==> src/rtl/buffer_sched_pkg.sv <==
// Shared definitions for the adding-buffer scheduler.
//   - sched_state_e : controller FSM encoding (RUN = 0, DRAIN = 1)
//   - rr_pick       : one-hot round-robin select, generic up to MaxReq requesters
package buffer_sched_pkg;

  localparam int unsigned MaxReq  = 32;
  localparam int unsigned MaxReqW = 5;

  typedef enum logic {
    StRun   = 1'b0,
    StDrain = 1'b1
  } sched_state_e;

  // Return a one-hot vector selecting the first set bit of req at or after ptr,
  // wrapping at nreq. Only the low nreq bits of req are considered.
  function automatic logic [MaxReq-1:0] rr_pick(input logic [MaxReq-1:0] req,
                                                input int unsigned       ptr,
                                                input int unsigned       nreq);
    logic [MaxReq-1:0] gnt;
    logic              found;
    int unsigned       idx;
    gnt   = '0;
    found = 1'b0;
    for (int unsigned k = 0; k < MaxReq; k++) begin
      if (k < nreq && !found) begin
        idx = ptr + k;
        if (idx >= nreq) idx = idx - nreq;
        if (req[idx[MaxReqW-1:0]]) begin
          gnt[idx[MaxReqW-1:0]] = 1'b1;
          found                 = 1'b1;
        end
      end
    end
    return gnt;
  endfunction

endpackage

==> src/rtl/buffer_sched_rr_arbiter.sv <==
// Round-robin arbiter: picks the first asserted request at or after ptr.
// Ports:
//   req   in  NREQ  request vector (already qualified by the caller)
//   ptr   in  PW    priority pointer, 0..NREQ-1
//   grant out NREQ  one-hot grant, all zero when no request
module rr_arbiter
  import buffer_sched_pkg::*;
#(
  parameter int unsigned NREQ = 4,
  parameter int unsigned PW   = 2
) (
  input  logic [NREQ-1:0] req,
  input  logic [PW-1:0]   ptr,
  output logic [NREQ-1:0] grant
);

  logic [MaxReq-1:0] req_ext;
  logic [MaxReq-1:0] gnt_ext;
  logic              unused_gnt_hi;

  always_comb begin
    req_ext             = '0;
    req_ext[NREQ-1:0]   = req;
    gnt_ext             = rr_pick(req_ext, 32'(ptr), NREQ);
  end

  assign grant = gnt_ext[NREQ-1:0];

  // Upper bits are always zero for a legal NREQ; folded here only to keep them referenced.
  assign unused_gnt_hi = ^gnt_ext;

endmodule

==> src/rtl/buffer_sched.sv <==
// Scheduler for the adding buffer (adder + FIFO).
// Shares the buffer write port among NREQ requesters by round-robin and drains the
// read port into a registered valid/ready stream through a 2-entry skid queue.
// FIFO occupancy is tracked locally so the FIFO flags are never needed.
// Ports:
//   clk, rst              clock (rising edge), asynchronous active-low reset
//   req_valid/a/b         requester operand pairs (slice i = requester i)
//   req_ready             one-hot accept, combinational
//   buf_in0/1, buf_in_en  registered write to the buffer
//   buf_out_en, buf_out   registered read request, data returns one cycle later
//   m_valid/m_data/m_ready output stream of sums
//   flush, flush_done     level-sensitive drain request, completion pulse
//   level                 committed FIFO occupancy
module buffer_sched
  import buffer_sched_pkg::*;
#(
  parameter  int unsigned N     = 32,
  parameter  int unsigned NREQ  = 4,
  parameter  int unsigned DEPTH = 16,
  localparam int unsigned LW    = $clog2(DEPTH + 1)
) (
  input  logic              clk,
  input  logic              rst,
  input  logic [NREQ-1:0]   req_valid,
  input  logic [NREQ*N-1:0] req_a,
  input  logic [NREQ*N-1:0] req_b,
  output logic [NREQ-1:0]   req_ready,
  output logic [N-1:0]      buf_in0,
  output logic [N-1:0]      buf_in1,
  output logic              buf_in_en,
  output logic              buf_out_en,
  input  logic [N-1:0]      buf_out,
  output logic              m_valid,
  output logic [N-1:0]      m_data,
  input  logic              m_ready,
  input  logic              flush,
  output logic              flush_done,
  output logic [LW-1:0]     level
);

  localparam int unsigned  PW     = (NREQ > 1) ? $clog2(NREQ) : 1;
  localparam logic [LW:0]  DepthL = (LW + 1)'(DEPTH);

  // ---------------------------------------------------------------------------
  // State
  // ---------------------------------------------------------------------------
  sched_state_e  state_q, state_d;
  logic [PW-1:0] ptr_q, ptr_d;
  logic [N-1:0]  in0_q, in1_q;
  logic          in_en_q;
  logic          out_en_q, out_en_d;
  logic          rd_pend_q;
  logic [LW-1:0] level_q, level_d;
  logic [1:0]    skid_cnt_q, skid_cnt_d;
  logic [N-1:0]  skid0_q, skid0_d;
  logic [N-1:0]  skid1_q, skid1_d;

  // ---------------------------------------------------------------------------
  // Write arbitration
  // ---------------------------------------------------------------------------
  logic [LW:0]     lvl_wr;
  logic            wr_allow;
  logic [NREQ-1:0] arb_req;
  logic [NREQ-1:0] grant;
  logic            gnt_any;
  logic [PW-1:0]   win_idx;
  logic [N-1:0]    win_a, win_b;

  // A write already in flight is counted, reads are not: admission stays conservative.
  assign lvl_wr = {1'b0, level_q} + {{LW{1'b0}}, in_en_q};
  // rst gates grants so req_ready reads zero while reset is held.
  assign wr_allow = rst && (state_q == StRun) && (lvl_wr < DepthL);
  assign arb_req  = req_valid & {NREQ{wr_allow}};

  rr_arbiter #(
    .NREQ (NREQ),
    .PW   (PW)
  ) u_rr_arbiter (
    .req   (arb_req),
    .ptr   (ptr_q),
    .grant (grant)
  );

  assign req_ready = grant;
  assign gnt_any   = |grant;

  always_comb begin
    win_idx = '0;
    win_a   = '0;
    win_b   = '0;
    for (int i = 0; i < NREQ; i++) begin
      if (grant[i]) begin
        win_idx = PW'(i);
        win_a   = req_a[i*N +: N];
        win_b   = req_b[i*N +: N];
      end
    end
  end

  always_comb begin
    ptr_d = ptr_q;
    if (gnt_any) begin
      ptr_d = (win_idx == PW'(NREQ - 1)) ? '0 : win_idx + PW'(1);
    end
  end

  // ---------------------------------------------------------------------------
  // Level counter
  // ---------------------------------------------------------------------------
  always_comb begin
    level_d = level_q;
    case ({in_en_q, out_en_q})
      2'b10:   level_d = level_q + LW'(1);
      2'b01:   level_d = level_q - LW'(1);
      default: level_d = level_q;
    endcase
  end

  // ---------------------------------------------------------------------------
  // Read side: request issue and skid queue
  // ---------------------------------------------------------------------------
  logic       pop;
  logic       lvl_ok;
  logic       room_ok;
  logic [2:0] rd_occ;

  assign pop = (skid_cnt_q != 2'd0) && m_ready;

  // A read in its issue cycle has already claimed one FIFO entry.
  assign lvl_ok = level_q > {{(LW-1){1'b0}}, out_en_q};

  // Words in the skid plus words still travelling from the FIFO must fit in two slots
  // after this cycle's pop; comparing against 2 + pop avoids a negative term.
  assign rd_occ  = {1'b0, skid_cnt_q} + {2'b00, rd_pend_q} + {2'b00, out_en_q};
  assign room_ok = rd_occ < (3'd2 + {2'b00, pop});

  assign out_en_d = lvl_ok && room_ok;

  // Head stays put unless popped, so m_data is stable under back-pressure.
  always_comb begin
    skid0_d    = skid0_q;
    skid1_d    = skid1_q;
    skid_cnt_d = skid_cnt_q;
    if (pop) begin
      skid0_d    = skid1_q;
      skid_cnt_d = skid_cnt_q - 2'd1;
    end
    if (rd_pend_q) begin
      if (skid_cnt_d == 2'd0) begin
        skid0_d = buf_out;
      end else begin
        skid1_d = buf_out;
      end
      skid_cnt_d = skid_cnt_d + 2'd1;
    end
  end

  // ---------------------------------------------------------------------------
  // Flush FSM
  // ---------------------------------------------------------------------------
  logic drain_empty;

  assign drain_empty = (level_q == '0) && !rd_pend_q && (skid_cnt_q == 2'd0);

  always_comb begin
    state_d    = state_q;
    flush_done = 1'b0;
    case (state_q)
      StRun: begin
        if (flush) state_d = StDrain;
      end
      StDrain: begin
        if (drain_empty) begin
          state_d    = StRun;
          flush_done = 1'b1;
        end
      end
      default: state_d = StRun;
    endcase
  end

  // ---------------------------------------------------------------------------
  // Registers
  // ---------------------------------------------------------------------------
  always_ff @(posedge clk or negedge rst) begin
    if (!rst) begin
      state_q    <= StRun;
      ptr_q      <= '0;
      in0_q      <= '0;
      in1_q      <= '0;
      in_en_q    <= 1'b0;
      out_en_q   <= 1'b0;
      rd_pend_q  <= 1'b0;
      level_q    <= '0;
      skid_cnt_q <= 2'd0;
      skid0_q    <= '0;
      skid1_q    <= '0;
    end else begin
      state_q    <= state_d;
      ptr_q      <= ptr_d;
      in_en_q    <= gnt_any;
      if (gnt_any) begin
        in0_q <= win_a;
        in1_q <= win_b;
      end
      out_en_q   <= out_en_d;
      rd_pend_q  <= out_en_q;
      level_q    <= level_d;
      skid_cnt_q <= skid_cnt_d;
      skid0_q    <= skid0_d;
      skid1_q    <= skid1_d;
    end
  end

  assign buf_in0    = in0_q;
  assign buf_in1    = in1_q;
  assign buf_in_en  = in_en_q;
  assign buf_out_en = out_en_q;
  assign m_valid    = (skid_cnt_q != 2'd0);
  assign m_data     = skid0_q;
  assign level      = level_q;

endmodule

==> config.mk <==
export PLATFORM = ihp-sg13g2
export DESIGN_NAME = buffer_sched
export DESIGN_NICKNAME = d
export VERILOG_FILES = /design/src/rtl/buffer_sched_pkg.sv /design/src/rtl/buffer_sched_rr_arbiter.sv /design/src/rtl/buffer_sched.sv
export SDC_FILE = /design/constraint.sdc
export NUM_CORES = 1
export LEC_CHECK = 0
export BUFFER_PORTS_ARGS = -buffer_cell sg13g2_buf_4
export CORE_UTILIZATION = 49
export CTS_CLUSTER_DIAMETER = 50
export DETAILED_ROUTE_END_ITERATION = 10
export GPL_TIMING_DRIVEN = 0
export PLACE_DENSITY = 0.92
export SYNTH_ARGS = -nofsm -noshare
export SYNTH_HDL_FRONTEND = slang
export SYNTH_HIERARCHICAL = 1
export SYNTH_SLANG_ARGS = --single-unit
==> constraint.sdc <==
create_clock -name clk -period 2.7 [get_ports clk]
set_input_delay 0.81 -clock clk [delete_from_list [all_inputs] [get_ports clk]]
set_output_delay 0.81 -clock clk [all_outputs]
set_load 0.1 [all_outputs]
==> results of run 1 <==
## registers in the layout (all words and copies together) (netlist names), 2 cells and up
register and flops:
level 5, ptr_q 2, buf_in0 32, m_data 32
buf_in1 32, skid_cnt_q 2, skid1_q 32
## critical path: cells and delay by family
| kind | cells | cell delay [ns] |
|---|---|---|
| AOI/OAI and AO/OA | 2 | 0.27 |
| buffers and inverters | 5 | 0.34 |
| and+or+nand+nor | 2 | 0.38 |
## worst min path at each step
| stage | depth (start not counted) | startpoint | end |
|---|---|---|---|
| after floorplan | 1 | skid1_q[0] | skid1_q[0] |
| after detailed placement | 0 | buf_out_en | rd_pend_q |
| after global routing | 0 | buf_out_en | rd_pend_q |
| after global placement | 0 | buf_out_en | rd_pend_q |
| final | 0 | buf_out_en | rd_pend_q |
| after CTS | 0 | buf_out_en | rd_pend_q |
## metrics by stage
stage | power (mW) | setup TNS (ns) | cells
floorplan | 8.46 | -21.35 | 899
global placement | 10.0 | -33.93 | 1303
detailed placement | 10.3 | -63.64 | 1394
CTS | 12.9 | -0.0219 | 1464
global route | 13.3 | 0 | 1464
finish | 13.0 | 0 | 1464
## cell usage in the layout (no fill, tap or decap), drive strengths merged
master,count
nor2b,51
inv,45
nor3,6
a221oi,19
xnor2,7
nand2,130
nor2,30
nand2b,3
and4,2
dfrbpq,141
buf,629
a22oi,20
and2,38
a21oi,153
nand3,1
or3,18
nor4,3
or2,1
o21ai,135
mux2,32
## cells by family after synthesis
logic type,Yosys count
compound gates,327
xor+xnor,7
buf+inv,109
flops,141
mux,32
simple gates,283
## metal layers
metal   up-vias  global-route usage, %
Metal5        -                      0
Metal4       16                  0.683
Metal3      410                   25.8
Metal2     4393                   39.1
Metal1     4332                      -
## cell type report
class,instances,area share [%]
buffer,77,5.84
sequential,141,29.8
inverter,32,0.876
clock buffer,49,6.49
clock inverter,13,0.305
multi-input combinational,649,27.9
timing repair buffer,503,28.8
## power by group
group          switching (mW)  internal (mW)
clock network           0.827           1.77
registers               0.431           4.26
logic                    3.82           1.84
total                    5.08           7.87
## what timing repair did
action,4_1_cts,5_1_grt
hold buffers,0,0
endpoints found under the setup margin,71,49
gates resized for setup,16,8
setup buffers,9,1
pin swaps,5,5
==> key figures, run 1 <==
Route
  – Via count: between 9000 and 10000
  – Router iterations before antenna repair: 5
  – Metal4 WL post-DR: approximately 2.9 mm
  – Antenna Nets Post-Route: 0
  – DR top layer: Metal5
  – Metal2 wire length: 25.5 mm
  – Vias/cell: 6.25
  – Total Wirelength: approximately 53 mm
  – Metal3 wire length: 24.0 mm
  – Drt drc: 0
  – DRT iter0 DRCs: 538
  – Drt wl/cell: about 36 microns

Critical path
  – R2r startpoint: level[2]
  – FF-to-FF path depth: 17
  – WP data arrival: about 1.8 ns
  – Worst path required time: around 1.9 ns
  – Critical path startpoint category: input pin
  – Critical path class: input pin to primary output
  – Most frequent CP cell: buf_16
  – Crit path cell chain: buf_16, buf_16, inv_8, nor4_2, and2_2, inv_4, o21ai_1, a221oi_1, buf_8
  – Critical Path End Type: primary output
  – CP max stage delay: 0.19 ns
  – Reg-to-reg setup timing slack: roughly 0.31 ns
  – Crit path max fanout: 4
  – Worst Setup SP: rst
  – FF-to-FF End: buf_in1[31]
  – Crit-path slowest cell: nor4_2
  – Worst setup path end: req_ready[0]

Status
  – Outcome: finished with violations
  – Violated checks: fanout limit

Timing
  – Final worst-path cycle share: just under 100%
  – Max Fclk: 0.382 GHz
  – Pins over their fanout limit: 1
  – Hold Fails Final Rpt: 0
  – RSZ-0062 raised after global routing: no
  – Max-slew violations: 0
  – Hold WS: ~0.25 ns
  – Final worst path period need: approximately 2.6 ns
  – Clock skew: ~0.0085 ns
  – Slew HR: slightly below 90%
  – Worst Max-Slew Pin Slew: 0.328 ns
  – Final Worst Setup Slack: about 0.085 ns
  – Final setup vio count: 0

Logic synthesis
  – Cell count after synthesis: roughly 900
  – Syn Std Cell Area: 0.0145 sq mm
  – Sequential fraction of the synthesis area: between 40% and 50%
  – Yosys reg bits: approximately 140
  – Main synth FF type: dfrbpq_1
  – Syn. warnings: 4
  – Net Count, Synth: roughly 1200
  – Xor/xnor cell area share of the yosys netlist: less than 1%
  – Synth area leader: dfrbpq_1
  – Compound-cell area share of the yosys netlist: 21.4%
  – Avg Synthesized Cell Area: 16.1 sq um
  – Commonest cells post-synth: a21oi_1, dfrbpq_1, o21ai_1
  – Synth top area cells: dfrbpq_1, a21oi_1, o21ai_1
  – Simple-Gate Fraction of Synth Area: between 10% and 20%
  – Top-count cell post-synth: a21oi_1
  – Multiplexer share of the synthesized area: under 10%
  – Main combinational cell family by area after synthesis: compound AO/OA/AOI/OAI gates
  – Top-area cell type share of the netlist area: ~48%
  – Unique cell type count in the Yosys netlist: 32

Floorplan
  – Ports: around 410
  – Well Taps: 0
  – Die H: between 200 and 250 microns
  – Initial core utilization: approximately half
  – DIE AREA: 0.0429 sq mm
  – Row cnt: 45
  – Die width: between 200 and 250 microns
  – Core area: slightly below 0.03 sq mm

Layout
  – Final Cell Area: approximately 0.023 sq mm
  – Util after Layout: 79.3%
  – Layout Nets: about 1700
  – Seq. cell area: 0.00691 sq mm
  – ANT cells: 0
  – Layout area overhead: 59.8%
  – Filler cell count: around 1100
  – Area of the multi-input gates: around 0.0065 sq mm
  – Share of cells above drive strength 1: roughly 41%

GRT
  – Largest net degree at the start of global routing: 17
  – Remaining Overflow, GRT: 0
  – Vias in the first global route: between 9000 and 10000
  – Initial antenna violation count: 0
  – GR Util All Layers: 16.1%
  – First-pass GRT wire length: between 70 and 80 mm

Clocking
  – Clock transition at path regs: around 0.020 ns
  – CTS buffer count: a little under 50
  – Clock Tree Root: buf_8
  – Clock buffer depth: 3
  – Worst-Skew Late Latency: 0.37 ns
  – CTS tree: built
  – H-Tree Depth: 5
  – Clock sink total: ~140

Pwr
  – PD cells: approximately 560 mW/mm^2
  – Maximum VDD drop: ~11 mV
  – Static leakage: 652 nW

Placed design
  – Port buffer count: ~400
  – DP Area: 0.0214 sq mm
  – Routability cong.: 0.687
  – Hpwl dp: around 42 mm
  – Place WS: -1.16 ns

Job
  – Max cap viols: 0

Hold path
  – Hold/Removal Path Class: flip-flop to flip-flop
Power figures use the tool's default switching activity.
==> run 2, diff against run 1 <==
Settings changed: BUFFER_PORTS_ARGS -buffer_cell sg13g2_buf_4 to -buffer_cell sg13g2_buf_2, CORE_ASPECT_RATIO from default to 1.4, MAX_ROUTING_LAYER from default to Metal4.
==> key figures, run 2 (synthesized netlist as in run 1, its figures left out) <==
Timing
  – Slew HR: 88.9% (+2.0 points)
  – Final worst path period need: 2.59 ns (-0.0292 ns)
  – Clock skew: 0.00680 ns (-0.00170 ns)
  – Pins over their fanout limit: 1 (unchanged)
  – Max-slew violations: 0 (unchanged)
  – Final setup vio count: 0 (unchanged)
  – Final Worst Setup Slack: 0.115 ns (+0.0292 ns)
  – Hold WS: 0.261 ns (+0.0151 ns)
  – Final worst-path cycle share: 95.8% (-1.1 points)
  – Hold Fails Final Rpt: 0 (unchanged)
  – TNS Setup: 0 ns (unchanged)
  – Max Fclk: 0.387 GHz (+1.1%)
  – Worst Max-Slew Pin Slew: 0.277 ns (-0.0512 ns)

Route
  – Total Wirelength: 50.8 mm (-3.2%)
  – Vias/cell: 6.40 (+2.3%)
  – Antenna Nets Post-Route: 0 (unchanged)
  – Metal2 wire length: 24.6 mm (-3.4%)
  – Drt wl/cell: 34.7 microns (-3.3%)
  – Metal3 wire length: 22.1 mm (-7.7%)
  – Router iterations before antenna repair: 5 (unchanged)
  – DRT iter0 DRCs: 927 (+72%)
  – Via count: 9369 (+2.4%)
  – Drt drc: 0 (unchanged)
  – Metal4 WL post-DR: 4.07 mm (+42%)

Clocking
  – Clock sink total: 141 (unchanged)
  – Clock Tree Root: buf_8
  – Hold-fix buffers, CTS: 0 (unchanged)
  – CTS tree: built
  – CTS buffer count: 49 (unchanged)
  – H-Tree Depth: 5 (unchanged)
  – Clock transition at path regs: 0.03 ns (about the same)
  – Clock buffer depth: 3 (unchanged)
  – Worst-Skew Late Latency: 0.36 ns (about the same)

Pwr
  – PD cells: 591 mW/mm^2 (+5.7%)
  – NetSw: 5.00 mW (-1.5%)
  – Part of the power in combinational logic: 42.1% (-1.6 points)
  – Switch share: 40.2% (+0.97 points)
  – Static leakage: 718 nW (+10%)
  – Maximum VDD drop: 6.01 mV (-46%)
  – Int Power: 7.45 mW (-5.4%)
  – Part of the power in registers: 37.3% (+1.1 points)
  – Clock group share of total power: 20.6% (+0.5 points)

Placed design
  – Port buffer count: 404 (unchanged)
  – Place WS: -1.22 ns (-0.0586 ns)
  – Cells after DPL: 1395 (+0.072%)
  – Hpwl dp: 40.2 mm (-4.6%)
  – Routability cong.: 0.851 (+24%)

Critical path
  – CP max stage delay: 0.20 ns (about the same)
  – Critical path class: input pin to primary output
  – FF-to-FF path depth: 17 (unchanged)
  – Crit-path slowest cell: nor4_2
  – Most frequent CP cell: buf_16
  – Crit path max fanout: 5 (+1)
  – Crit path cell chain: buf_16, buf_16, inv_8, nor4_2, and2_2, nand2b_1, a221oi_1, nor2_2, buf_8
  – CP top delay family: simple AND/OR/NAND/NOR gates
  – Critical path startpoint category: input pin
  – WP data arrival: 1.78 ns (-0.02 ns)
  – Critical path buffers and inverters: 4 (-1)
  – Critical Path End Type: primary output
  – Cell count along the critical path: 9 (unchanged)
  – Worst path required time: 1.89 ns (about the same)

Floorplan
  – Die width: 180 microns (-13%)
  – Initial core utilization: 50.0% (+0.32 points)
  – Die H: 239 microns (+15%)
  – Core area: 0.0290 sq mm (-0.65%)
  – Ports: 405 (unchanged)
  – Well Taps: 0 (unchanged)
  – Row cnt: 53 (+18%)
  – DIE AREA: 0.0431 sq mm (+0.40%)

Hold path
  – Hold/Removal Path Class: flip-flop to flip-flop
  – Hold depth: 0 (unchanged)

Layout
  – Most frequent cells in the layout: buf_2, dfrbpq_1, o21ai_1, nand2_1, a21oi_1
  – Area of the multi-input gates: 0.00647 sq mm (+0.14%)
  – Util after Layout: 72.6% (-6.7 points)
  – Finished Layout Cells: 1465 (+0.068%)
  – ANT cells: 0 (unchanged)
  – Layout Nets: 1750 (+0.057%)
  – Seq. cell area: 0.00691 sq mm (unchanged)
  – Layout area overhead: 45.3%
  – Filler cell count: 1213 (+11%)
  – Share of cells above drive strength 1: 41.7% (+0.65 points)
  – Commonest non-fill, non-tap cell in the layout: buf_2

Job
  – Max cap viols: 0 (unchanged)

GRT
  – Remaining Overflow, GRT: 0 (unchanged)
  – Largest net degree at the start of global routing: 17 (unchanged)
  – First-pass GRT wire length: 72.9 mm (-2.9%)
  – GR Util All Layers: 21.2% (+5.2 points)
  – Initial antenna violation count: 0 (unchanged)
  – Vias in the first global route: 9095 (-2.9%)

Status
  – Outcome: finished with violations
  – Violated checks: fanout limit
run 2: cell types whose count changed in the layout (fill, tap and decap cells not counted), sizes merged:
cell	change
buf	+1
run 2: area by class of cell:
cell class / count / area share, %
sequential: 141 / 32.8
multi-input combinational: 649 / 30.7
inverter: 32 / 0.947
clock buffer: 49 / 7.13
timing repair buffer: 504 / 21.7
buffer: 77 / 6.43
clock inverter: 13 / 0.336
run 2: routing by layer:
metal	GRT usage, %	vias up	share of wire (%)
Metal1	-	4343	-
Metal2	39.3	4409	48
Metal3	22.9	617	44
Metal4	0.942	0	8.0
Metal5	-	-	0
run 2: path summary, 6_finish.rpt:
path / slack [ns] / endpoint / from
max: 0.11 / req_ready[2] / rst
min: 0.26 / rd_pend_q / buf_out_en
max reg2reg: 0.32 / buf_in0[9] / buf_in_en
min reg2reg: 0.26 / rd_pend_q / buf_out_en
max in group asynchronous: 1.23 / buf_in0[1] / rst
min in group asynchronous: 0.72 / skid_cnt_q[1] / rst
run 2: timing repair:
| item | 4_1_cts | 5_1_grt |
|---|---|---|
| pin swaps | 3 | 5 |
| setup buffers | 6 | 5 |
| endpoints found under the setup margin | 71 | 53 |
| hold endpoints to repair | 0 | 0 |
| gates resized for setup | 27 | 15 |
| cloned | 0 | 0 |
run 2: per-stage QoR:
stage,power [mW],area [sq um]
after floorplan,8.46,14900
after global placement,9.59,18600
after detailed placement,9.77,19300
after CTS,12.4,21000
after global routing,12.8,21100
final,12.5,21100
run 2: power by group through the flow:
| stage | registers (mW) | clock network (mW) | logic [mW] |
|---|---|---|---|
| 2_1_floorplan | 7.05 | 0 | 1.42 |
| 4_1_cts | 4.63 | 2.56 | 5.22 |
| 3_3_place_gp | 4.60 | 0 | 4.98 |
| 5_1_grt | 4.70 | 2.67 | 5.46 |
| 6_report | 4.64 | 2.56 | 5.25 |
| 3_5_place_dp | 4.63 | 0 | 5.14 |
==> run 3, diff against run 2 <==
Settings changed: CORE_UTILIZATION 49 to 53, PLACE_DENSITY 0.92 to 0.95.
Clock period 2.7 ns to 3.3 ns, I/O delays scaled along.
==> key figures, run 3 (synthesized netlist as in run 1, its figures left out) <==
GRT
  – First-pass GRT wire length: 71.7 mm (-1.7%)
  – Largest net degree at the start of global routing: 17 (unchanged)
  – GR Util All Layers: 22.3% (+1.1 points)
  – Remaining Overflow, GRT: 0 (unchanged)
  – Initial antenna violation count: 0 (unchanged)
  – Vias in the first global route: 9157 (+0.68%)

Timing
  – Max Fclk: roughly 0.31 GHz
  – Final worst path period need: between 3 and 4 ns
  – Hold Fails Final Rpt: 0 (unchanged)
  – Final setup vio count: 0 (unchanged)
  – RSZ-0062 raised after global routing: no
  – Pins over their fanout limit: 1 (unchanged)
  – Slew HR: 88.2% (-0.71 points)
  – Max-slew violations: 0 (unchanged)
  – Clock skew: 0.0189 ns (+0.0121 ns)
  – Final worst-path cycle share: a little over nine tenths
  – Worst Max-Slew Pin Slew: 0.295 ns (+0.0177 ns)

Critical path
  – Critical path class: input pin to primary output
  – WP data arrival: 2.22 ns (+0.44 ns)
  – FF-to-FF End: buf_in0[28]
  – Worst Setup SP: rst
  – Reg-to-reg setup timing slack: 0.77 ns (+0.45 ns)
  – R2r startpoint: level[1]
  – Critical Path End Type: primary output
  – Worst path required time: 2.31 ns (+0.42 ns)
  – Worst setup path end: req_ready[2]
  – Crit path max fanout: 8 (+3)
  – Critical path startpoint category: input pin
  – FF-to-FF path depth: 17 (unchanged)

Floorplan
  – Well Taps: 0 (unchanged)
  – Row cnt: 51 (-3.8%)
  – DIE AREA: 0.0404 sq mm (-6.3%)
  – Core area: 0.0268 sq mm (-7.6%)
  – Ports: 405 (unchanged)
  – Die H: 231 microns (-3.3%)
  – Die width: 175 microns (-3.1%)
  – Initial core utilization: 54.1% (+4.1 points)

Layout
  – Layout area overhead: 41.3%
  – Finished Layout Cells: 1456 (-0.61%)
  – ANT cells: 0 (unchanged)
  – Layout Nets: 1741 (-0.51%)
  – Util after Layout: 76.4% (+3.8 points)
  – Commonest non-fill, non-tap cell in the layout: buf_2
  – Share of cells above drive strength 1: 37.3% (-4.4 points)
  – Most frequent cells in the layout: buf_2, a21oi_1, dfrbpq_1, o21ai_1, nand2_1

Route
  – Vias/cell: 6.49 (+1.5%)
  – Metal2 wire length: 23.2 mm (-5.5%)
  – Drt drc: 0 (unchanged)
  – Metal4 WL post-DR: 4.47 mm (+9.7%)
  – Drt wl/cell: 34.2 microns (-1.5%)
  – DRT iter0 DRCs: 898 (-3.1%)
  – Router iterations before antenna repair: 4 (-1)
  – Total Wirelength: 49.8 mm (-2.1%)
  – Antenna Nets Post-Route: 0 (unchanged)
  – Metal3 wire length: 22.0 mm (-0.45%)
  – Via count: 9452 (+0.89%)

Clocking
  – Clock Tree Root: buf_8
  – CTS buffer count: 49 (unchanged)
  – CTS tree: built
  – Hold-fix buffers, CTS: 0 (unchanged)
  – Worst-Skew Late Latency: 0.38 ns (+0.02 ns)
  – Clock transition at path regs: 0.03 ns (about the same)
  – H-Tree Depth: 5 (unchanged)
  – Clock sink total: 141 (unchanged)
  – Clock buffer depth: 3 (unchanged)

Hold path
  – Hold/Removal Path Class: flip-flop to flip-flop

Placed design
  – Routability cong.: 0.853 (+0.25%)
  – Hpwl dp: 39.6 mm (-1.6%)
  – Port buffer count: 404 (unchanged)
  – Cells after DPL: 1393 (-0.14%)

Pwr
  – Static leakage: 607 nW (-15%)
  – Maximum VDD drop: 8.51 mV (+42%)
  – PD cells: 497 mW/mm^2 (-16%)

Status
  – Violated checks: fanout limit
  – Outcome: finished with violations

Job
  – Max cap viols: 0 (unchanged)
==> run 3: how the worst min path moves through the flow <==
stage                     cells past startpoint         end       start  slack [ns]
final                                         0   rd_pend_q  buf_out_en        0.26
after global routing                          0   rd_pend_q  buf_out_en        0.28
after CTS                                     0   rd_pend_q  buf_out_en        0.26
after detailed placement                      0   rd_pend_q  buf_out_en        0.24
after global placement                        0   rd_pend_q  buf_out_en        0.24
after floorplan                               1  skid1_q[0]  skid1_q[0]        0.30
==> run 3: report_power, final <==
| group | internal, mW | switching, mW | total (mW) |
|---|---|---|---|
| clock | 1.45 | 0.674 | 2.12 |
| combinational | 1.15 | 3.11 | 4.26 |
| sequential | 3.48 | 0.320 | 3.80 |
| total | 6.08 | 4.10 | 10.2 |
==> run 3: cell type report <==
class	count	area, sq um
Sequential cell	141	6910
Clock buffer	49	1500
Buffer	77	1230
Clock inverter	13	70.8
Timing Repair Buffer	495	4390
Fill cell	1042	6330
Inverter	32	198
Multi-Input combinational cell	649	6200
==> run 3: repair_timing <==
| item | 4_1_cts | 5_1_grt |
|---|---|---|
| setup buffers | 1 | 1 |
| endpoints found under the setup margin | 48 | 4 |
| gates resized for setup | 7 | 5 |
| pin swaps | 0 | 2 |
==> run 3: per-stage QoR <==
step / instance area (sq um) / setup TNS, ns / hold slack [ns] / setup WS [ns] / power [mW]
after detailed placement: 18900 / -23.96 / 0.245 / -0.538 / 7.98
after CTS: 20500 / 0 / 0.265 / 0.00371 / 10.1
final: 20500 / 0 / 0.263 / 0.0854 / 10.2
after floorplan: 14500 / -0.0843 / 0.300 / -0.0843 / 6.91
after global placement: 18200 / -53.59 / 0.245 / -1.32 / 7.82
after global routing: 20500 / 0 / 0.276 / 0.00363 / 10.5
==> run 3: worst max-delay path: stages <==
cell,delay (ns)
buf_2,0.13
buf_4,0.14
buf_8,0.10
inv_8,0.02
nor4_2,0.19
and2_2,0.18
nand2b_1,0.06
a221oi_1,0.13
nor2_1,0.13
buf_8,0.14
==> run 3: per-layer routing <==
metal / up-vias / track usage [%] / share of wire, %
Metal5: - / - / 0
Metal4: 0 / 1.83 / 9.0
Metal3: 651 / 24.1 / 44
Metal2: 4472 / 40.4 / 47
Metal1: 4329 / - / -
